$ cat config.mk
export PLATFORM = ihp-sg13g2
export DESIGN_NAME = keyboard_tx_queue
export DESIGN_NICKNAME = d
export VERILOG_FILES = /design/src/rtl/keyboard_tx_queue.sv
export SDC_FILE = /design/constraint.sdc
export NUM_CORES = 1
export LEC_CHECK = 0
export BUFFER_PORTS_ARGS = -buffer_cell sg13g2_buf_2
export CORE_MARGIN = 30
export CORE_UTILIZATION = 60
export DETAILED_ROUTE_END_ITERATION = 10
export GPL_ROUTABILITY_DRIVEN = 0
export GPL_TIMING_DRIVEN = 0
export HOLD_SLACK_MARGIN = 0.06
export PLACE_DENSITY = 0.91
export SYNTH_ARGS = -nofsm -noshare
export SYNTH_HDL_FRONTEND = slang
export SYNTH_SLANG_ARGS = --single-unit
$ cat constraint.sdc
create_clock -name clk -period 3.9 [get_ports clk]
set_input_delay 0.975 -clock clk [delete_from_list [all_inputs] [get_ports clk]]
set_output_delay 0.975 -clock clk [all_outputs]
set_load 0.02 [all_outputs]
$ cat src/rtl/keyboard_tx_queue.sv
// keyboard_tx_queue: buffers keystrokes for the UART transmitter and
// expands cursor keys into VT100 escape sequences (ESC [ A..D).
module keyboard_tx_queue #(
  parameter int DEPTH        = 16,
  parameter int BUSY_TIMEOUT = 4
) (
  input  logic                   clk,
  input  logic                   rst,
  input  logic                   keyValid,
  input  logic [7:0]             keyCode,
  input  logic                   txBusy,
  output logic                   txStart,
  output logic [7:0]             txData,
  output logic                   overflow,
  output logic [$clog2(DEPTH):0] level,
  output logic                   idle
);

  localparam int AW = $clog2(DEPTH);
  localparam int LW = AW + 1;
  localparam int CW = $clog2(BUSY_TIMEOUT + 1);

  typedef enum logic [1:0] {
    EX_IDLE,
    EX_BRACKET,
    EX_LETTER
  } ex_state_t;

  typedef enum logic [1:0] {
    DR_IDLE,
    DR_WAIT_HI,
    DR_WAIT_LO
  } dr_state_t;

  logic [7:0]    mem [DEPTH];
  logic [AW:0]   wptr;
  logic [AW:0]   rptr;
  logic          empty;
  logic [LW-1:0] free;
  logic [LW-1:0] level_n;

  ex_state_t     ex_q;
  ex_state_t     ex_n;
  logic [1:0]    arrow_q;
  logic [1:0]    arrow_n;
  logic          push;
  logic [7:0]    push_data;
  logic          ovf_set;
  logic          is_lit;
  logic          is_arw;

  dr_state_t     dr_q;
  dr_state_t     dr_n;
  logic [CW-1:0] cnt_q;
  logic [CW-1:0] cnt_n;
  logic          pop;
  logic          start_n;

  assign empty  = (wptr == rptr);
  assign free   = LW'(DEPTH) - level;
  assign is_lit = ~keyCode[7];
  assign is_arw = keyCode[7] & ~|keyCode[6:2];

  always_comb begin
    level_n = level;
    if (push && !pop)
      level_n = level + LW'(1);
    else if (!push && pop)
      level_n = level - LW'(1);
  end

  // Expander: accept keys, reserve space, emit ESC [ letter for arrows.
  always_comb begin
    ex_n      = ex_q;
    arrow_n   = arrow_q;
    push      = 1'b0;
    push_data = 8'h00;
    ovf_set   = 1'b0;
    unique case (ex_q)
      EX_IDLE: begin
        if (keyValid) begin
          unique case (1'b1)
            is_lit: begin
              if (free >= LW'(1)) begin
                push      = 1'b1;
                push_data = keyCode;
              end else begin
                ovf_set = 1'b1;
              end
            end
            is_arw: begin
              if (free >= LW'(3)) begin
                push      = 1'b1;
                push_data = 8'h1B;
                arrow_n   = keyCode[1:0];
                ex_n      = EX_BRACKET;
              end else begin
                ovf_set = 1'b1;
              end
            end
            default: ;
          endcase
        end
      end
      EX_BRACKET: begin
        push      = 1'b1;
        push_data = 8'h5B;
        ovf_set   = keyValid;
        ex_n      = EX_LETTER;
      end
      EX_LETTER: begin
        push      = 1'b1;
        push_data = 8'h41 + {6'b0, arrow_q};
        ovf_set   = keyValid;
        ex_n      = EX_IDLE;
      end
      default: ex_n = EX_IDLE;
    endcase
  end

  // Drain: start a byte, then wait for the busy pulse or a timeout.
  always_comb begin
    dr_n    = dr_q;
    cnt_n   = cnt_q;
    pop     = 1'b0;
    start_n = 1'b0;
    unique case (dr_q)
      DR_IDLE: begin
        if (!empty && !txBusy) begin
          start_n = 1'b1;
          pop     = 1'b1;
          cnt_n   = '0;
          dr_n    = DR_WAIT_HI;
        end
      end
      DR_WAIT_HI: begin
        if (txBusy)
          dr_n = DR_WAIT_LO;
        else if (cnt_q == CW'(BUSY_TIMEOUT - 1))
          dr_n = DR_IDLE;
        else
          cnt_n = cnt_q + CW'(1);
      end
      DR_WAIT_LO: begin
        if (!txBusy)
          dr_n = DR_IDLE;
      end
      default: dr_n = DR_IDLE;
    endcase
  end

  // Storage array, written at the tail pointer.
  always_ff @(posedge clk) begin
    if (push)
      mem[wptr[AW-1:0]] <= push_data;
  end

  // State, pointers and registered outputs.
  always_ff @(posedge clk) begin
    if (rst) begin
      wptr     <= '0;
      rptr     <= '0;
      level    <= '0;
      ex_q     <= EX_IDLE;
      arrow_q  <= 2'b00;
      dr_q     <= DR_IDLE;
      cnt_q    <= '0;
      txStart  <= 1'b0;
      txData   <= 8'h00;
      overflow <= 1'b0;
      idle     <= 1'b1;
    end else begin
      if (push)
        wptr <= wptr + (AW+1)'(1);
      if (pop) begin
        rptr   <= rptr + (AW+1)'(1);
        txData <= mem[rptr[AW-1:0]];
      end
      level    <= level_n;
      ex_q     <= ex_n;
      arrow_q  <= arrow_n;
      dr_q     <= dr_n;
      cnt_q    <= cnt_n;
      txStart  <= start_n;
      overflow <= overflow | ovf_set;
      idle     <= (level_n == '0) &&
                  (ex_n == EX_IDLE) &&
                  (dr_n == DR_IDLE);
    end
  end

endmodule

### After elaboration in Yosys (flattened, before gate mapping)

Memory sizes are Yosys's and may differ from the RTL's. A register that Yosys moved wholly into a read port is not among the register bits.
Index checks and enable logic that the tools add are counted.

| word-level totals | value |
|---|---|
| register bits | 27 |
| RAM bits | 128 |
| output and inout bits | 16 |
| logic and storage cells | 86 |
| memories | 1 |

Memories:

| memory | depth | bits a word | read ports | clocked after Yosys merged registers in | write ports | line | source |
|---|---|---|---|---|---|---|---|
| mem | 16 | 8 | 1 | 1 | 1 | 35 | `logic [7:0] mem [DEPTH];` |

| operators by class | value |
|---|---|
| add/sub/neg operators | 7 |
| $lt $le $gt $ge | 2 |
| equal/unequal tests | 9 |
| mux-type cells | 34 |
| bitwise logic cells | 3 |
| reductions and logical operators | 20 |

Operator list:

| kind | count |
|---|---|
| $pmux 8 s3 | 1 |
| $mux 8 | 2 |
| $pmux 8 s2 | 1 |
| $add 5x1->5 const B | 3 |
| $mux 5 | 3 |
| $mux 2 | 7 |
| $mux 1 | 10 |
| $mux 3 | 3 |
| $add 7x2->8 const A | 1 |
| $logic_not 2->1 | 4 |
| $pmux 1 s2 | 4 |
| $reduce_and 4->1 | 2 |
| $ne 2x2->1 const B | 3 |
| $pmux 2 s3 | 1 |
| $pmux 3 s2 | 1 |
| $eq 5x5->1 | 1 |
| $ge 5x1->1 const B | 1 |
| $ge 5x2->1 const B | 1 |
| $logic_and 1x1->1 | 5 |
| $logic_not 1->1 | 5 |
| $logic_not 5->1 | 1 |
| $reduce_or 5->1 | 1 |
| $sub 5x1->5 const B | 1 |
| $sub 5x5->5 const A | 1 |
| other kinds (10) | 12 |

### Logic depth before layout (Yosys ltp)

| logic depth | value |
|---|---|
| depth in word-level cells | 13 |
| gate-level depth with buffers | 12 |
| depth with buffers taken out | 7 |

### Least setup slack after synthesis

No wires, ideal clock.

| timing | value |
|---|---|
| path kind | input to register |
| start point | input port keyCode[4] |
| end point | memory mem[2][0] |
| library setup time | 0.118 ns |
| data arrival time | 2.165 ns |
| data required time | 3.782 ns |
| path slack | 1.617 ns |
| cell stages on the path | 10 |
| buffers on the path | 3 |
| cells stage by stage | nor4_2 -> nand3b_1 -> o21ai_1 -> buf_4 -> and2_2 -> buf_8 -> nand3b_1 -> or3_1 -> buf_8 -> mux2_1 |

| between the ends | value |
|---|---|
| cells in the longest elaborated chain, start to end | 8 |

RTL lines:

| element | line | source |
|---|---|---|
| start: declaration | 10 | `input logic [7:0] keyCode,` |
| $reduce_or 5->1 * | 62 | `assign is_arw = keyCode[7] & ~\|keyCode[6:2];` |
| $logic_not 1->1 * | 62 |  |
| $and 1x1->1 * | 62 |  |
| $pmux 1 s2 | 82 | `unique case (1'b1)` |
| $mux 1 | 81 | `if (keyValid) begin` |
| $pmux 1 s2 | 79 | `unique case (ex_q)` |
| $mux 1 | 154 | `if (push)` |
| $mux 1 (implied by the code) | 155 | `mem[wptr[AW-1:0]] <= push_data;` |
| end: declaration | 35 |  |

Every way passes the cells marked *; elsewhere a longest branch is shown, timed or not.

### Worst setup path after layout

| timing | value |
|---|---|
| start point | input port keyCode[3] |
| end point | memory mem[14][0] |

The elaborated chain is that of the path after synthesis.

==> impl_metrics.yaml <==
clocking:
  cts_resized: 0
  cts-root-buf: "buf_8"
  htree_levels: 5
  tritoncts: "done"
  clk_path_buf_depth: 3
  numCtsBuffers: 49
  cts_setup_buffers: 0
  hold_buffers: 0
  cts.sinks: 146
  clk_pin_slew_ns: 0.02
  clock_latency_ns: 0.37
worst_setup_path:
  critPathBufInv: 5
  cp_top_family: "simple AND/OR/NAND/NOR gates"
  cp-start-kind: "primary input"
  endpoint_kind: "flop"
  crit_type: "primary input to flop"
  cp_cell_sequence: "buf_2, nor4_2, nand3b_1, o21ai_1, buf_4, and2_2, buf_8, buf_1, nand3b_1, nor2_1, buf_2, mux2_1"
  max_stage_delay_ns: 0.24
  path_max_fanout: 8
  crit_required_ns: 4.14
  worst_ep_arrival_time_ns: 2.78
  worst_path_max_delay_cell: "nand3b_1"
route:
  ant_nets: 0
  route.detailed.drc: 0
  wl_um: 28900
  routedWlPerCell_um: 35.7
  vias: 5432
  drtIter0Drc: 364
  first_pass_iters: 5
  viasPerCell: 6.70
cells_and_area:
  design.final.nets: 811
  design_area_um2: 16100
  drive_gt1_frac: 0.133
  synthToLayoutAreaGrowth_pct: 23.2
  fin_util: 0.762
  stdcell_count: 811
  n_antenna_cell: 0
  n_fill_cell: 714
yosys:
  yosys.area.top_type: "dfrbpq_1"
  yosysWarningCount: 1
  synth_top_cells_by_count: "dfrbpq_1 (146), mux2_1 (114), nand2_1 (37)"
  synthSimpleGateAreaFrac: 0.0908
  yosysSeqAreaShare: 0.548
  synth_seq_cells: 146
  synth.distinct_cells: 36
  synth_mux_area_frac: 0.261
  synth_top_area_frac: 0.548
  synth_ff_type: "dfrbpq_1"
  synthesis.area_um2: 13000
  syn_inst: 554
  synthTopCellsByArea: "dfrbpq_1 (55%), mux2_1 (16%), mux4_1 (10%), nand2_1 (2.1%), buf_1 (1.6%)"
  synth-xor-area-share: 0.0245
  synth-compound-area-share: 0.0286
  synth_comb_area_leader: "multiplexers"
  synth.avg_cell_area_um2: 23.6
  synth_most_common_cell: "dfrbpq_1"
timing:
  hold_slack_ns: 0.297
  setup_viol: 0
  skew_ns: 0.00806
  finalHoldViolations: 0
  worstMarginPinSlew_ns: 0.458
  relSlewSlack: 0.817
  tns_ns: 0
  drv_fanout: 1
  setup_ws_ns: 1.36
  finalMaxSlewViolations: 0
  finalCriticalPeriod_ns: 2.54
  rsz0062_at_grt: "no"
  timing.final.crit_share: 0.651
  max_freq_ghz: 0.394
die:
  rows: 38
  fp.dieW_um: 207
  initial_core_util: 0.619
  dieHeight_um: 207
  die_area_um2: 43000
  io_pins: 28
  core_um2: 21100
  taps: 0
grt:
  track_usage: 0.0896
  antenna_found_initial: 0
  grt_pass1_wl_um: 42400
  first_global_vias: 5385
  grt-ovfl-total: 0
  grt_max_degree: 17
pwr:
  power_density_nw_per_um2: 275
  leakagePower_nw: 452
  total_power_mw: 4.43
  vdd_drop_max_uv: 2310
worst_hold_path:
  hold_class: "flop to flop"
placed_design:
  dp_cells: 748
  place_hpwl_um: 18600
  place_ws_ns: 1.13
  port_buffers: 25
  post_dp_cell_area_um2: 14500
outcome:
  status: "finished, violations left"
  violations: "fanout limit"
job:
  drv_cap: 0
## final cells by class
| type | count | area (um^2) | share of cell area |
|---|---|---|---|
| plain buffers | 55 | 543 | 0.0337 |
| clock inverters | 14 | 76.2 | 0.00474 |
| inverters | 11 | 59.9 | 0.00372 |
| repair buffers | 49 | 401 | 0.0249 |
| clock buffers | 49 | 1500 | 0.0935 |
| tie cells | 147 | 1070 | 0.0663 |
| flip-flops and latches | 146 | 7150 | 0.445 |
| multi-input cells | 340 | 5280 | 0.328 |
## cells in the final DEF (no fill, tap or decap), types with 9 or more instances in the layout
cell type  netlist  layout
buf_8            5      38
nor3_1           9       9
tiehi            1     146
inv_1           11      25
xnor2_1         10      10
nand2_1         37      37
buf_2           18      43
xor2_1          12      12
buf_16           0      16
buf_1           28      52
a21oi_1         21      21
nor2_1          26      26
mux4_1          35      35
dfrbpq_1       146     146
nand3_1         13      13
mux2_1         114     114
## per-layer routing
layer | track usage | part of all wire | wire (um) | up-vias
Metal1 | - | - | - | 2478
Metal2 | 0.233 | 0.51 | 14800 | 2619
Metal3 | 0.122 | 0.38 | 11000 | 329
Metal4 | 0.0186 | 0.11 | 3080 | 6
Metal5 | 0 | 0.0026 | 75 | -
## registers in the layout (all words and copies together), names as in the netlist
name and cells:
overflow 1, wptr 5, rptr 5, idle 1
mem 112, txStart 1, ex_q 2, txData 7
arrow_q 2, dr_q 2, level 5, cnt_q 3
## final timing paths
path / start / endpoint / slack, ns / cells after the start
worst max-delay path: keyCode[3] / mem[14][0] / 1.36 / 12
worst min-delay path: txData[6] / txData[6] / 0.30 / 2
worst max register to register: level[1] / mem[14][0] / 1.66 / 14
worst min register to register: txData[6] / txData[6] / 0.30 / 2
## cell families (layout without fill, tap and decap cells)
logic type / after synthesis / in the layout
multiplexers: 149 / 149
flip-flops: 146 / 146
AND/OR/NAND/NOR: 131 / 131
buffers and inverters: 66 / 178
AO/OA/AOI/OAI: 38 / 38
XOR/XNOR: 22 / 22
other: 2 / 147
## worst min-delay path: stages, from the launching register on
cell and delay [ns]:
dfrbpq_1 0.18, nand2_1 0.04, a21oi_1 0.05
## power by group
part	switching (mW)	internal (mW)
logic	0.224	0.259
clock network	0.565	1.23
registers	0.0265	2.12
total	0.815	3.61
Power figures use the tool's default switching activity.
